$ cat config.mk
export PLATFORM = ihp-sg13g2
export DESIGN_NAME = pipe_ctrl
export DESIGN_NICKNAME = d
export VERILOG_FILES = /design/src/rtl/pipe_ctrl_pkg.sv /design/src/rtl/sat_counter.sv /design/src/rtl/pipe_ctrl.sv
export SDC_FILE = /design/constraint.sdc
export NUM_CORES = 1
export LEC_CHECK = 0
export BUFFER_PORTS_ARGS = -buffer_cell sg13g2_buf_1
export CAP_MARGIN = 20
export CELL_PAD_IN_SITES_DETAIL_PLACEMENT = 1
export CELL_PAD_IN_SITES_GLOBAL_PLACEMENT = 1
export CORE_UTILIZATION = 35
export DETAILED_ROUTE_END_ITERATION = 12
export PLACE_DENSITY = 0.8
export SLEW_MARGIN = 5
export SYNTH_ARGS = -nofsm -noshare
export SYNTH_HDL_FRONTEND = slang
export SYNTH_SLANG_ARGS = --single-unit
export TNS_END_PERCENT = 100
$ cat constraint.sdc
create_clock -name clk -period 1.22 [get_ports clk]
set_clock_uncertainty 0.2 [all_clocks]
set_input_delay 0.061 -clock clk [delete_from_list [all_inputs] [get_ports clk]]
set_output_delay 0.061 -clock clk [all_outputs]
set_load 0.01 [all_outputs]
$ cat src/rtl/pipe_ctrl_pkg.sv
// Shared constants for the pipeline hazard controller: hazard codes,
// PC source encodings and the FSM state type.
package pipe_ctrl_pkg;

  localparam logic [2:0] HZ_NONE     = 3'b000;
  localparam logic [2:0] HZ_LOAD_BLT = 3'b001;
  localparam logic [2:0] HZ_BGT      = 3'b010;
  localparam logic [2:0] HZ_BEQ      = 3'b011;
  localparam logic [2:0] HZ_JUMP     = 3'b100;
  localparam logic [2:0] HZ_HALT     = 3'b101;

  localparam logic [1:0] PC_SEQ    = 2'b00;
  localparam logic [1:0] PC_BRANCH = 2'b01;
  localparam logic [1:0] PC_JUMP   = 2'b10;

  typedef enum logic [1:0] {
    ST_RUN    = 2'b00,
    ST_LSTALL = 2'b01,
    ST_REDIR  = 2'b10,
    ST_HALT   = 2'b11
  } state_t;

endpackage

$ cat src/rtl/sat_counter.sv
// Event counter that sticks at all-ones instead of wrapping.
module sat_counter #(
  parameter int WIDTH = 16
) (
  input  logic             clk,
  input  logic             rst,
  input  logic             inc,
  output logic [WIDTH-1:0] count
);

  // Count up on inc, hold once the maximum is reached.
  always_ff @(posedge clk or posedge rst) begin
    if (rst) begin
      count <= '0;
    end else if (inc && (count != {WIDTH{1'b1}})) begin
      count <= count + 1'b1;
    end
  end

endmodule

$ cat src/rtl/pipe_ctrl.sv
// Pipeline hazard controller: turns hazard codes into PC / IF-ID / ID-EX
// control, with registered outputs and saturating event counters.
//
// state  | meaning
// RUN    | normal fetch, hazard code sampled every edge
// LSTALL | one-cycle load-use stall, PC and IF/ID frozen, bubble into ID/EX
// REDIR  | one-cycle redirect to branch/jump target, IF/ID flushed
// HALT   | processor halted until resume
module pipe_ctrl
  import pipe_ctrl_pkg::*;
#(
  parameter int HAZARD_WIDTH = 3,
  parameter int COUNT_WIDTH  = 16
) (
  input  logic                    clk,
  input  logic                    rst,
  input  logic [HAZARD_WIDTH-1:0] hazard,
  input  logic                    if_write,
  input  logic                    resume,
  output logic                    pc_en,
  output logic [1:0]              pc_sel,
  output logic                    ifid_en,
  output logic                    ifid_flush,
  output logic                    idex_bubble,
  output logic                    halted,
  output logic                    hazard_err,
  output logic [COUNT_WIDTH-1:0]  stall_cnt,
  output logic [COUNT_WIDTH-1:0]  flush_cnt
);

  state_t     state, state_nxt;
  logic [1:0] sel_nxt;
  logic       err_set;
  logic       pc_en_nxt, ifid_en_nxt, ifid_flush_nxt, idex_bubble_nxt, halted_nxt;

  // State register.
  always_ff @(posedge clk or posedge rst) begin
    if (rst) state <= ST_RUN;
    else     state <= state_nxt;
  end

  // Next-state decode; hazard is only looked at in RUN, resume only in HALT.
  always_comb begin
    state_nxt = state;
    sel_nxt   = PC_SEQ;
    err_set   = 1'b0;
    case (state)
      ST_RUN: begin
        case (hazard)
          HAZARD_WIDTH'(HZ_NONE): ;
          HAZARD_WIDTH'(HZ_LOAD_BLT): begin
            if (if_write) begin
              state_nxt = ST_LSTALL;
            end else begin
              state_nxt = ST_REDIR;
              sel_nxt   = PC_BRANCH;
            end
          end
          HAZARD_WIDTH'(HZ_BGT), HAZARD_WIDTH'(HZ_BEQ): begin
            state_nxt = ST_REDIR;
            sel_nxt   = PC_BRANCH;
          end
          HAZARD_WIDTH'(HZ_JUMP): begin
            state_nxt = ST_REDIR;
            sel_nxt   = PC_JUMP;
          end
          HAZARD_WIDTH'(HZ_HALT): state_nxt = ST_HALT;
          default: err_set = 1'b1;
        endcase
      end
      ST_LSTALL: state_nxt = ST_RUN;
      ST_REDIR:  state_nxt = ST_RUN;
      ST_HALT:   if (resume) state_nxt = ST_RUN;
      default:   state_nxt = ST_RUN;
    endcase
  end

  // Output decode from the upcoming state so outputs can be registered
  // alongside the state and line up with it.
  always_comb begin
    pc_en_nxt       = 1'b1;
    ifid_en_nxt     = 1'b1;
    ifid_flush_nxt  = 1'b0;
    idex_bubble_nxt = 1'b0;
    halted_nxt      = 1'b0;
    case (state_nxt)
      ST_LSTALL: begin
        pc_en_nxt       = 1'b0;
        ifid_en_nxt     = 1'b0;
        idex_bubble_nxt = 1'b1;
      end
      ST_REDIR: begin
        ifid_flush_nxt  = 1'b1;
        idex_bubble_nxt = 1'b1;
      end
      ST_HALT: begin
        pc_en_nxt       = 1'b0;
        ifid_en_nxt     = 1'b0;
        idex_bubble_nxt = 1'b1;
        halted_nxt      = 1'b1;
      end
      default: ;
    endcase
  end

  // Registered outputs; pc_sel carries the redirect target chosen at entry.
  always_ff @(posedge clk or posedge rst) begin
    if (rst) begin
      pc_en       <= 1'b1;
      pc_sel      <= PC_SEQ;
      ifid_en     <= 1'b1;
      ifid_flush  <= 1'b0;
      idex_bubble <= 1'b0;
      halted      <= 1'b0;
    end else begin
      pc_en       <= pc_en_nxt;
      pc_sel      <= (state_nxt == ST_REDIR) ? sel_nxt : PC_SEQ;
      ifid_en     <= ifid_en_nxt;
      ifid_flush  <= ifid_flush_nxt;
      idex_bubble <= idex_bubble_nxt;
      halted      <= halted_nxt;
    end
  end

  // Sticky reserved-code flag, cleared only by reset.
  always_ff @(posedge clk or posedge rst) begin
    if (rst)          hazard_err <= 1'b0;
    else if (err_set) hazard_err <= 1'b1;
  end

  sat_counter #(.WIDTH(COUNT_WIDTH)) u_stall_cnt (
    .clk   (clk),
    .rst   (rst),
    .inc   (state_nxt == ST_LSTALL),
    .count (stall_cnt)
  );

  sat_counter #(.WIDTH(COUNT_WIDTH)) u_flush_cnt (
    .clk   (clk),
    .rst   (rst),
    .inc   (state_nxt == ST_REDIR),
    .count (flush_cnt)
  );

endmodule

# Word level (Yosys, flattened, before mapping)
# Index checks and enable logic that the tools add are counted.
[totals]
ff_bits = 41
input_bits = 7
output_inout_bits = 40
elab_cells = 48
[op_classes]
n_addsub = 2
n_eq_ne = 13
muxes = 14
n_reduce_logical = 10
[ops]
columns = ["operator", "count"]
rows = [
  ["16-bit by 1-bit adder with 16-bit output, second input constant", 2],
  ["16-bit != test, second input constant", 2],
  ["2-bit one-hot mux with 3 select lines", 3],
  ["2-bit == test, second input constant", 4],
  ["2-bit two-way mux", 4],
  ["1-bit two-way mux", 7],
  ["3-bit by 2-bit == test with 1-bit output, second input constant", 2],
  ["3-bit == test, second input constant", 2],
  ["2-bit OR reduction", 3],
  ["3-bit OR reduction", 2],
  ["6-bit OR reduction", 1],
  ["2-bit by 1-bit == test with 1-bit output, second input constant", 2],
  ["3-bit by 1-bit == test with 1-bit output, second input constant", 1],
  ["3-bit logical NOT", 1],
  ["1-bit logical AND", 2],
  ["2-bit logical NOT", 1],
]

# Logic depth before layout (Yosys ltp)
# Gate-level depths: netlist (run 1).
[depth]
ltp_word = 7
ltp_mapped = 6
mapped_depth_nobuf = 5

# Cells and area by module
# From an unflattened synthesis (run 1), not the netlist that was laid out.
[unflattened]
cells_unflattened = 189
hier_area_um2 = 3440.1
[modules_own_cells]
columns = ["module", "instances", "cells_per_inst", "area_per_inst_um2", "seq_area_each_um2"]
rows = [
  ["sat_counter", 2, 76, 1386.2, 783.8],
  ["pipe_ctrl", 1, 37, 667.7, 440.9],
]

# Worst setup path before layout (run 1)
# No wires, ideal clock.
[synth_path]
path_type = "reg-to-reg"
start = "register u_stall_cnt.count[1]"
end = "register u_stall_cnt.count[12]"
setup_time_ns = 0.122
arrival_ns = 1.047
required_ns = 0.898
setup_slack_ns = -0.149
stages_incl_launch_ff = 7
n_path_buf = 1
period_less_slack_ns = 1.369
cell_sequence = "dfrbpq_1 -> and4_1 -> and3_1 -> and3_1 -> buf_2 -> and4_1 -> mux2_1"
[synth_via]
elab_chain_cells = 2
word_cells_on_any_way = 3
cone_classes = "1 x add/sub; 1 x eq/ne; 1 x reduce/logical"
[synth_rtl]
columns = ["item", "line", "source"]
rows = [
  ["start: declaration", "sat_counter.sv:8", "output logic [WIDTH-1:0] count"],
  ["start signal: assignment", "sat_counter.sv:16", "count <= count + 1'b1;"],
  ["parallel branches: the longest is 2 deep, another holds 16-bit by 1-bit adder with 16-bit output", "--", ""],
]
# Parallel ways; which one is timed is not known.
# A chain may end at the register's enable or synchronous reset.

# Final worst setup path (run 1)
[layout_path]
start = "register u_stall_cnt.count[1]"
end = "register u_stall_cnt.count[11]"
# The elaborated chain is that of the path after synthesis.

==> summary.md, run 1 <==
| Metric | Value |
|---|---|
| Outcome | `finished, violations left` |
| Failing checks | `setup timing` |
| Worst vdd ir | `5.854 mV` |
| Worst r2r src | `u_stall_cnt.count[1]` |
| Share of layout cells above drive strength 1 | `0.1821` |
| Gpl congestion | `0.5026` |
| Die W | `134.2 microns` |
| Post-Route WL | `7525 microns` |
| Logic gate share of total power | `0.173` |
| Synth cell types | `28` |
| Int Power | `2.632 mW` |
| CP Cell Sequence | `and4_1, and3_1, and3_1, buf_2, nand3_1, mux2_1` |
| P&R area growth vs syn | `38.79%` |
| Initial core utilization | `0.3689` |
| First-pass DRT Iterations | `4` |
| FF-to-FF path depth | `6` |
| CTS H-tree lvls | `3` |
| Routed len/inst | `23.23 microns` |
| Vias | `1713` |
| Clock Pin Slew Worst Setup and Hold Paths | `40 ps` |
| Final worst-path cycle share | `1.080` |
| Worst setup margin | `-98.01 ps` |
| Syn avg cell area | `19.15 sq um` |
| Port Buffer Count | `46` |
| Metal2 WL | `4357 microns` |
| Core area | `9344 sq um` |
| Required time worst endpoint | `1130 ps` |
| Reg power frac | `0.649` |
| Crit path max-delay cell type | `dfrbpq_2` |
| Worst Path Class, Setup | `reg -> reg` |
| DR WL Metal4 | `83 microns` |
| Crit path max-delay family | `simple AND/OR/NAND/NOR gates` |
| GRT overflow | `0` |
| Later-pin clock latency in the skew report | `230 ps` |
| Row cnt | `25` |
| Commonest non-fill, non-tap cells in the layout | `buf_1, dfrbpq_1, inv_1, nand3_1, dfrbpq_2` |
| Synth area leader | `dfrbpq_1` |
| Dpl hpwl | `5687 microns` |
| Largest net degree at the start of global routing | `9` |
| Via density | `5.287` |
| Nets | `326` |
| Worst min path class | `in -> async` |
| RSZ-0062 raised after global routing | `yes` |
| First-pass GRT wire length | `11840 microns` |
| Initial drt markers | `97` |
| Metal3 wire len | `3085 microns` |
| Synthesis warning total | `1` |
| Design Area, Final | `4785 sq um` |
| Switching Fraction | `0.2079` |
| Max Cap Viol | `0` |
| Num CTS Buffers | `9` |
| Root Driver | `buf_4` |
| Slew margin rel. | `0.9112` |
| Fin. max-slew vios | `0` |
| Cell area after technology mapping | `3447 sq um` |
| DP Area | `4282 sq um` |
| Remaining DRCs | `0` |
| Initial antenna violation count | `0` |
| Critical path's largest stage delay | `190 ps` |
| Diode count | `0` |
| Worst Path Buf+Inv | `1` |
| Crit path max fanout | `3` |
| CTS tree | `built` |
| Full die area | `18020 sq um` |
| Yosys top cell area share | `0.5826` |
| Maximum clock frequency | `0.7587 GHz` |
| Syn Inst Count | `180` |
| Post-Synthesis Net Count | `187` |
| WP data arrival | `1230 ps` |
| Clock buffer depth | `2` |
| Vias in the first global route | `1818` |
| R2r setup slk | `-100 ps` |
| Pwr Density | `694.6 nW/um^2` |
| Register area share after synthesis | `0.5826` |
| Global-route total usage across every layer | `0.05893` |
| # IOs | `47` |
| Final setup viols | `28` |
| Slew @ Worst Pin | `222.7 ps` |
| Commonest non-fill, non-tap cell in the layout | `buf_1` |
| Max-fanout violation count | `0` |
| Leakage power | `276.3 nW` |
| Switch Pwr | `690.9 uW` |
| Fin. Hold Viols | `0` |
| # Taps | `0` |
| Ranking of synthesized cells by area | `dfrbpq_1, mux2_1, xnor2_1` |
| Clock Sinks | `41` |
| WP depth | `6` |
| Clock Power Share | `0.179` |
| CP endpoint kind | `register` |
| Cell mode on critical path | `and3_1` |
| Antenna Violating Nets Remaining | `0` |
| Synth Register Bits | `41` |
| Worst r2r dst | `u_stall_cnt.count[11]` |
| Pre-CTS WS | `-120.2 ps` |
| Die height | `134.2 microns` |
| CP startpoint kind | `register` |
| Worst Setup SP | `u_stall_cnt.count[1]` |
| Min Tclk post-route | `1318 ps` |
==> logic make-up after synthesis <==
group | after synthesis | synth area share
compound gates | 23 | 0.06524
xor+xnor | 15 | 0.06316
buf+inv | 21 | 0.04105
mux | 9 | 0.04737
simple gates | 71 | 0.2005
flops | 41 | 0.5826
==> area by class of cell <==
cell class / instances / area, sq um
clock buffer: 9 / 130.6
clock inverter: 7 / 38.10
fill: 655 / 4560
inverter: 17 / 92.53
multi-input combinational: 118 / 1374
sequential: 41 / 2032
timing repair buffer: 132 / 1118
==> flip-flops by register name (all words and copies together) (netlist names) <==
| name | count |
|---|---|
| state | 2 |
| u_flush_cnt.count | 16 |
| halted | 1 |
| hazard_err | 1 |
| ifid_flush | 1 |
| pc_sel | 2 |
| ifid_en | 1 |
| u_stall_cnt.count | 16 |
| idex_bubble | 1 |
==> synth_stat cells (all sizes together) <==
master / number
dfrbpq: 41
inv: 17
nand3: 13
o21ai: 12
nand2: 11
mux2: 9
nand4: 9
xnor2: 9
nor2: 8
a21oi: 7
and3: 6
nor3: 6
xor2: 6
nor2b: 5
and4: 4
buf: 4
nand2b: 4
and2: 3
a21o: 2
a22oi: 2
nand3b: 2
==> power by group through the flow <==
stage	logic, mW	registers, mW	clock network, mW
floorplan	0.174	2.25	0
detailed placement	0.530	2.18	0
global route	0.642	2.17	0.677
CTS	0.561	2.16	0.616
finish	0.574	2.16	0.593
global placement	0.512	2.17	0
==> timing repair <==
| item | CTS | global route |
|---|---|---|
| resized for setup | 16 | 12 |
| pin swaps | 23 | 5 |
| hold endpoints to repair | 6 | 0 |
| endpoints found under the setup margin | 26 | 33 |
| setup buffers | 7 | 12 |
| hold buffers | 7 | 0 |
==> worst max-delay path by stage <==
stage,to,slack (ps)
after global placement,u_stall_cnt.count[12],-70
after CTS,u_stall_cnt.count[14],-100
after detailed placement,u_stall_cnt.count[14],-120
after global routing,u_stall_cnt.count[9],-170
after floorplan,u_stall_cnt.count[12],-120
final,u_stall_cnt.count[11],-100
==> metrics by stage <==
| stage | hold WS, ps | total power [mW] | setup TNS [ps] | cells | utilization |
|---|---|---|---|---|---|
| after floorplan | -32.77 | 2.423 | -710.8 | 180 | - |
| final | 17.07 | 3.323 | -1209 | 324 | 0.5120 |
| after global placement | 72.70 | 2.680 | -804.4 | 285 | 0.4583 |
| after global routing | 31.28 | 3.485 | -3727 | 324 | 0.5120 |
| after detailed placement | 84.81 | 2.710 | -1756 | 285 | 0.4583 |
| after CTS | 10.55 | 3.334 | -1256 | 315 | 0.5000 |
==> routing by layer <==
metal | vias to the layer above | share of wire | GRT usage
Metal2 | 761 | 0.58 | 0.1585
Metal3 | 13 | 0.41 | 0.08582
Metal5 | - | 0 | 0
Metal1 | 939 | - | -
Metal4 | 0 | 0.011 | 0
==> worst register-to-register path: cells and delay by family, from the launching register on <==
| family | cells | stage delay (ps) |
|---|---|---|
| muxes | 1 | 150 |
| buffers and inverters | 1 | 90 |
| DFF | 1 | 190 |
| and+or+nand+nor | 4 | 580 |
Power figures use the tool's default switching activity.
==> run 2, diff against run 1 <==
--- a/config.mk
+++ b/config.mk
@@ -16,4 +16,4 @@
 export SYNTH_ARGS = -nofsm -noshare
 export SYNTH_HDL_FRONTEND = slang
 export SYNTH_SLANG_ARGS = --single-unit
-export TNS_END_PERCENT = 100
+export TNS_END_PERCENT = 20
==> run 2 against run 1 <==
Compared with the run above:
- the flow finishes with violations (hold timing, setup timing)
- total power down 1.1%
- core utilization down 1.7 points
- setup slack worse by 47 ps
- highest routed layer unchanged
==> summary.md, run 2 (same netlist as run 1, synthesis figures left out) <==
| Metric | Value |
|---|---|
| Outcome | `finished, violations left (unchanged)` |
| Failing checks | `hold timing, setup timing (was setup timing)` |
| Dpl hpwl | `5842 microns (was 5687 microns)` |
| Clock Power Share | `0.182 (was 0.179)` |
| Full die area | `18020 sq um (unchanged)` |
| Final setup viols | `26 (was 28)` |
| Slew margin rel. | `0.9102 (was 0.9112)` |
| CP Cell Sequence | `and4_1, nand4_1, nand2b_2, buf_8, nor2_2, mux2_1 (was and4_1, and3_1, and3_1, buf_2, nand3_1, mux2_1)` |
| CP startpoint kind | `register (unchanged)` |
| Antenna Violating Nets Remaining | `0 (unchanged)` |
| Gpl congestion | `0.4923 (was 0.5026)` |
| DR WL Metal4 | `38 microns (was 83 microns)` |
| Worst setup margin | `-144.9 ps (was -98.01 ps)` |
| P&R area growth vs syn | `34.26% (was 38.79%)` |
| Share of layout cells above drive strength 1 | `0.1447 (was 0.1821)` |
| Int Power | `2.599 mW (was 2.632 mW)` |
| Critical path's largest stage delay | `200 ps (was 190 ps)` |
| Routed len/inst | `24.02 microns (was 23.23 microns)` |
| Largest registers | `u_flush_cnt.count x16, u_stall_cnt.count x16 (unchanged)` |
| Initial antenna violation count | `0 (unchanged)` |
| CP endpoint kind | `register (unchanged)` |
| Row cnt | `25 (unchanged)` |
| Pwr Density | `710.4 nW/um^2 (was 694.6 nW/um^2)` |
| Worst min path class | `in -> reg (was in -> async)` |
| Design Area, Final | `4629 sq um (was 4785 sq um)` |
| Crit path max fanout | `3 (unchanged)` |
| Min Tclk post-route | `1365 ps (was 1318 ps)` |
| Vias | `1674 (was 1713)` |
| Pre-CTS WS | `-137.3 ps (was -120.2 ps)` |
| Crit path max-delay cell type | `and4_1 (was dfrbpq_2)` |
| Logic gate share of total power | `0.165 (was 0.173)` |
| Max-fanout violation count | `0 (unchanged)` |
| Setup TNS Final | `-1888 ps (was -1209 ps)` |
| Root Driver | `buf_4 (unchanged)` |
| Crit path max-delay family | `simple AND/OR/NAND/NOR gates (unchanged)` |
| Clock Pin Slew Worst Setup and Hold Paths | `50 ps (was 40 ps)` |
| Port Buffer Count | `46 (unchanged)` |
| Clock Sinks | `41 (unchanged)` |
| Worst r2r src | `u_stall_cnt.count[1] (unchanged)` |
| Clock buffer depth | `2 (unchanged)` |
| Worst Path Buf+Inv | `1 (unchanged)` |
| Num CTS Buffers | `9 (unchanged)` |
| Commonest non-fill, non-tap cell in the layout | `buf_1 (unchanged)` |
| WP data arrival | `1290 ps (was 1230 ps)` |
| Switch Pwr | `688.4 uW (was 690.9 uW)` |
| Switching Fraction | `0.2094 (was 0.2079)` |
| Fin. max-slew vios | `0 (unchanged)` |
| Die height | `134.2 microns (unchanged)` |
| Hold WS | `-14.59 ps (was 17.07 ps)` |
| Via density | `5.383 (was 5.287)` |
| Slew @ Worst Pin | `225.2 ps (was 222.7 ps)` |
| Worst Setup SP | `u_stall_cnt.count[1] (unchanged)` |
| # Taps | `0 (unchanged)` |
| # IOs | `47 (unchanged)` |
| DP Area | `4211 sq um (was 4282 sq um)` |
| CTS H-tree lvls | `3 (unchanged)` |
| First-pass DRT Iterations | `4 (unchanged)` |
| Reg power frac | `0.653 (was 0.649)` |
| Global-route total usage across every layer | `0.05944 (was 0.05893)` |
| Leakage power | `287.4 nW (was 276.3 nW)` |
| Fin. Hold Viols | `1 (was 0)` |
| Metal3 wire len | `3052 microns (was 3085 microns)` |
| Largest net degree at the start of global routing | `9 (unchanged)` |
| Commonest non-fill, non-tap cells in the layout | `buf_1, dfrbpq_1, inv_1, nand3_1, o21ai_1 (was buf_1, dfrbpq_1, inv_1, nand3_1, dfrbpq_2)` |
| Metal2 WL | `4379 microns (was 4357 microns)` |
| RSZ-0062 raised after global routing | `yes (unchanged)` |
| Vias in the first global route | `1798 (was 1818)` |
| Later-pin clock latency in the skew report | `230 ps (about the same)` |
| Core area | `9344 sq um (unchanged)` |
| Nets | `313 (was 326)` |
| Initial drt markers | `60 (was 97)` |
| Max Cap Viol | `0 (unchanged)` |
| # fillers | `650 (was 655)` |
| Required time worst endpoint | `1140 ps (was 1130 ps)` |
| Worst hold start | `hazard[0]` |
| Final worst-path cycle share | `1.119 (was 1.080)` |
| Maximum clock frequency | `0.7326 GHz (was 0.7587 GHz)` |
| Diode count | `0 (unchanged)` |
| First-pass GRT wire length | `11890 microns (was 11840 microns)` |
| Remaining DRCs | `0 (unchanged)` |
| Initial core utilization | `0.3689 (unchanged)` |
| CTS tree | `built (unchanged)` |
| GRT overflow | `0 (unchanged)` |
| Worst vdd ir | `3.525 mV (was 5.854 mV)` |
| Post-Route WL | `7470 microns (was 7525 microns)` |
| Die W | `134.2 microns (unchanged)` |
| Worst Path Class, Setup | `reg -> reg (unchanged)` |
## run 2: cell type report
| type | instances | area (sq um) | share of cell area |
|---|---|---|---|
| Clock buffer | 9 | 130.6 | 0.02822 |
| Clock inverter | 7 | 38.10 | 0.008232 |
| Inverter | 17 | 92.53 | 0.01999 |
| Multi-Input combinational cell | 118 | 1355 | 0.2928 |
| Sequential cell | 41 | 2025 | 0.4375 |
| Timing Repair Buffer | 119 | 987.0 | 0.2132 |
## run 2: metal layers
| layer | up-vias | track usage | share of wire |
|---|---|---|---|
| Metal1 | 913 | - | - |
| Metal2 | 751 | 0.1617 | 0.59 |
| Metal3 | 10 | 0.08523 | 0.41 |
| Metal4 | 0 | 0 | 0.0051 |
| Metal5 | - | 0 | 0 |
## run 2: timing repair
action,CTS,global route
cloned,0,0
hold endpoints to repair,9,0
gates resized for setup,9,13
hold buffers,8,0
setup buffers,1,3
setup endpoints to repair,30,33
pin swaps,23,7
## run 2: worst min-delay path, stage by stage
cell and delay [ps]:
buf_1 90, inv_1 50, nand3_1 60, buf_1 100, inv_1 30
## run 2: power groups by stage
stage | Combinational, mW | Clock (mW) | Sequential (mW)
6_report | 0.543 | 0.599 | 2.15
5_1_grt | 0.618 | 0.677 | 2.16
4_1_cts | 0.542 | 0.619 | 2.14
3_5_place_dp | 0.520 | 0 | 2.17
3_3_place_gp | 0.503 | 0 | 2.15
2_1_floorplan | 0.170 | 0 | 2.23
## run 2: metrics by stage
stage / instances / power (mW) / util
6_report: 311 / 3.288 / 0.4953
5_1_grt: 311 / 3.454 / 0.4953
4_1_cts: 308 / 3.305 / 0.4876
3_5_place_dp: 283 / 2.687 / 0.4507
3_3_place_gp: 283 / 2.658 / 0.4507
2_1_floorplan: 180 / 2.404 / -
## run 2: final timing paths
path / end / slack [ps] / cells after the start
hold / removal: pc_sel[1] / -10 / 5
max in group asynchronous: state[1] / 180 / 4
hold reg to reg: u_stall_cnt.count[9] / 90 / 1
min in group asynchronous: u_stall_cnt.count[13] / 340 / 3
setup / recovery: u_stall_cnt.count[13] / -140 / 6
setup reg to reg: u_stall_cnt.count[13] / -140 / 6
==> run 3, diff against run 2 <==
--- a/config.mk
+++ b/config.mk
@@ -11,7 +11,7 @@
 export CELL_PAD_IN_SITES_GLOBAL_PLACEMENT = 1
 export CORE_UTILIZATION = 35
 export DETAILED_ROUTE_END_ITERATION = 12
-export PLACE_DENSITY = 0.8
+export PLACE_DENSITY_LB_ADDON = 0.3
 export SLEW_MARGIN = 5
 export SYNTH_ARGS = -nofsm -noshare
 export SYNTH_HDL_FRONTEND = slang
==> constraint.sdc (replaced) <==
create_clock -name clk -period 1.38 [get_ports clk]
set_clock_uncertainty 0.2 [all_clocks]
set_input_delay 0.069 -clock clk [delete_from_list [all_inputs] [get_ports clk]]
set_output_delay 0.069 -clock clk [all_outputs]
set_load 0.01 [all_outputs]
==> run 3 against run 2 <==
Compared with the run above:
- the run ends with hold timing unresolved
- total power decreased by 13%
- global-route usage decreased by 0.40 points
- register-to-register slack better by 180 ps
- clock power fell by 12%
- count of clock-buffer cells in the layout did not move
- core utilization down 3.1 points
- sequential power fell by 13%
- cell area shrank 6.3%
- hold slack improved by 9.1 ps
- setup slack better by 180 ps
- combinational power shrank 15%
- sequential cell count unchanged
==> summary.md, run 3 (same netlist as run 1, synthesis figures left out) <==
| Metric | Value |
|---|---|
| First-pass DRT Iterations | `4 (unchanged)` |
| # Taps | `0 (unchanged)` |
| Slew @ Worst Pin | `218.0 ps (was 225.2 ps)` |
| Min Tclk post-route | `1346 ps (was 1365 ps)` |
| GRT overflow | `0 (unchanged)` |
| RSZ-0062 raised after global routing | `yes (unchanged)` |
| Full die area | `18020 sq um (unchanged)` |
| Share of layout cells above drive strength 1 | `0.1004 (was 0.1447)` |
| Row cnt | `25 (unchanged)` |
| CTS H-tree lvls | `3 (unchanged)` |
| DP Area | `3993 sq um (was 4211 sq um)` |
| Worst Path Class, Setup | `reg -> reg (unchanged)` |
| Fin. Hold Viols | `1 (unchanged)` |
| Later-pin clock latency in the skew report | `230 ps (about the same)` |
| Fin. max-slew vios | `0 (unchanged)` |
| Post-Layout Cell Count | `279 (was 311)` |
| Clock Pin Slew Worst Setup and Hold Paths | `40 ps (was 50 ps)` |
| Leakage power | `308.4 nW (was 287.4 nW)` |
| Num CTS Buffers | `9 (unchanged)` |
| Largest registers | `u_flush_cnt.count x16, u_stall_cnt.count x16 (unchanged)` |
| Gpl congestion | `0.5021 (was 0.4923)` |
| Initial antenna violation count | `0 (unchanged)` |
| # IOs | `47 (unchanged)` |
| Die height | `134.2 microns (unchanged)` |
| Global-route total usage across every layer | `0.05547 (was 0.05944)` |
| Critical path's largest stage delay | `200 ps (about the same)` |
| First-pass GRT wire length | `10940 microns (was 11890 microns)` |
| Final worst-path cycle share | `0.9756 (was 1.119)` |
| Initial core utilization | `0.3689 (unchanged)` |
| Root Driver | `buf_4 (unchanged)` |
| Required time worst endpoint | `1290 ps (was 1140 ps)` |
| Crit path max-delay cell type | `and4_1 (unchanged)` |
| Max Cap Viol | `0 (unchanged)` |
| Dpl hpwl | `5299 microns (was 5842 microns)` |
| Antenna Violating Nets Remaining | `0 (unchanged)` |
| Post-Route WL | `6833 microns (was 7470 microns)` |
| Vias in the first global route | `1710 (was 1798)` |
| CP startpoint kind | `register (unchanged)` |
| Vias | `1558 (was 1674)` |
| Commonest non-fill, non-tap cells in the layout | `buf_1, dfrbpq_1, inv_1, nand3_1, o21ai_1 (unchanged)` |
| Clock Power Share | `0.184 (was 0.182)` |
| Worst min path class | `in -> async (was in -> reg)` |
| Crit path max fanout | `4 (was 3)` |
| Nets | `281 (was 313)` |
| Outcome | `finished, violations left (unchanged)` |
| Slew margin rel. | `0.9131 (was 0.9102)` |
| WP data arrival | `1250 ps (was 1290 ps)` |
| Pwr Density | `661.6 nW/um^2 (was 710.4 nW/um^2)` |
| Largest net degree at the start of global routing | `9 (unchanged)` |
| Switch Pwr | `592.7 uW (was 688.4 uW)` |
| Diode count | `0 (unchanged)` |
| Remaining DRCs | `0 (unchanged)` |
| Commonest non-fill, non-tap cell in the layout | `buf_1 (unchanged)` |
| P&R area growth vs syn | `25.79% (was 34.26%)` |
| CP Cell Sequence | `and4_1, and3_1, and3_2, buf_8, nand3_1, mux2_1 (was and4_1, nand4_1, nand2b_2, buf_8, nor2_2, mux2_1)` |
| CTS tree | `built (unchanged)` |
| Reg power frac | `0.656 (was 0.653)` |
| Hold WS | `-5.440 ps (was -14.59 ps)` |
| Die W | `134.2 microns (unchanged)` |
| Initial drt markers | `45 (was 60)` |
| Dpl cells | `255 (was 283)` |
| Int Power | `2.276 mW (was 2.599 mW)` |
| Port Buffer Count | `46 (unchanged)` |
| Maximum clock frequency | `0.7427 GHz (was 0.7326 GHz)` |
| Logic gate share of total power | `0.160 (was 0.165)` |
| Routed len/inst | `24.49 microns (was 24.02 microns)` |
| Crit path max-delay family | `simple AND/OR/NAND/NOR gates (unchanged)` |
| Final setup viols | `0 (was 26)` |
| Clock buffer depth | `2 (unchanged)` |
| Design Area, Final | `4336 sq um (was 4629 sq um)` |
| Failing checks | `hold timing (was hold timing, setup timing)` |
| Clock Sinks | `41 (unchanged)` |
| Worst vdd ir | `3.951 mV (was 3.525 mV)` |
| Switching Fraction | `0.2066 (was 0.2094)` |
| Worst Path Buf+Inv | `1 (unchanged)` |
| Core area | `9344 sq um (unchanged)` |
| Max-fanout violation count | `0 (unchanged)` |
| CP endpoint kind | `register (unchanged)` |
| Via density | `5.584 (was 5.383)` |
## run 3: cell count changes in the layout (fill, tap and decap cells not counted), moves of 2 or more
cell,previous run,this run
nor2_1,3,6
nor3_2,4,2
dlygate4sd3_1,7,5
buf_1,101,73
dfrbpq_1,32,39
nor2_2,5,2
dfrbpq_2,9,2
buf_2,7,4
nor3_1,2,4
## run 3: what timing repair did
item | 4_1_cts | 5_1_grt
setup buffers | 0 | 1
hold buffers | 8 | 0
endpoints found under the hold margin | 7 | 0
pin swaps | 0 | 10
setup endpoints to repair | 3 | 25
cloned | 0 | 0
gates resized for setup | 2 | 12
## run 3: final timing paths
kind / from / endpoint / slack (ps) / cells after the start
worst max-delay path: u_stall_cnt.count[3] / u_stall_cnt.count[11] / 30 / 6
worst min-delay path: rst / u_flush_cnt.count[4] / -5 / 2
worst max register to register: u_stall_cnt.count[3] / u_stall_cnt.count[11] / 30 / 6
worst min register to register: u_stall_cnt.count[9] / u_stall_cnt.count[9] / 100 / 1
max in group asynchronous: rst / ifid_flush / 700 / 3
min in group clk: hazard[1] / state[0] / 10 / 4
## run 3: worst register-to-register path: cells and delay by family (launching register included)
| family | cells | stage delay, ps |
|---|---|---|
| muxes | 1 | 150 |
| and+or+nand+nor | 4 | 620 |
| DFF | 1 | 180 |
| buffers and inverters | 1 | 80 |
## run 3: stage by stage
step	hold slack [ps]	utilization	worst slack, ps	power, mW	setup TNS, ps
after floorplan	-24.77	-	10.86	2.114	0
after global placement	72.73	0.4274	30.43	2.331	0
after detailed placement	75.36	0.4274	-2.052	2.344	-2.052
after CTS	3.017	0.4604	4.392	2.897	0
after global routing	8.071	0.4641	-28.41	3.014	-52.53
final	-5.440	0.4641	33.64	2.869	0
## run 3: layer usage
metal	wire, microns	share of wire	global-route usage
Metal2	3702	0.54	0.1426
Metal3	3008	0.44	0.08463
Metal4	121	0.018	0.001565
Metal5	0	0	0
## run 3: area by class of cell
cell class / instances / area (sq um)
Clock inverter: 7 / 38.10
Multi-Input combinational cell: 118 / 1315
Timing Repair Buffer: 87 / 747.5
Clock buffer: 9 / 130.6
Sequential cell: 41 / 2012
Inverter: 17 / 92.53
Fill cell: 648 / 5008
## run 3: power groups by stage
stage          clock network (mW)  registers (mW)  logic, mW
2_1_floorplan                   0            1.96      0.150
3_3_place_gp                    0            1.90      0.431
3_5_place_dp                    0            1.90      0.443
4_1_cts                     0.551            1.88      0.466
5_1_grt                     0.603            1.90      0.515
6_report                    0.527            1.88      0.459
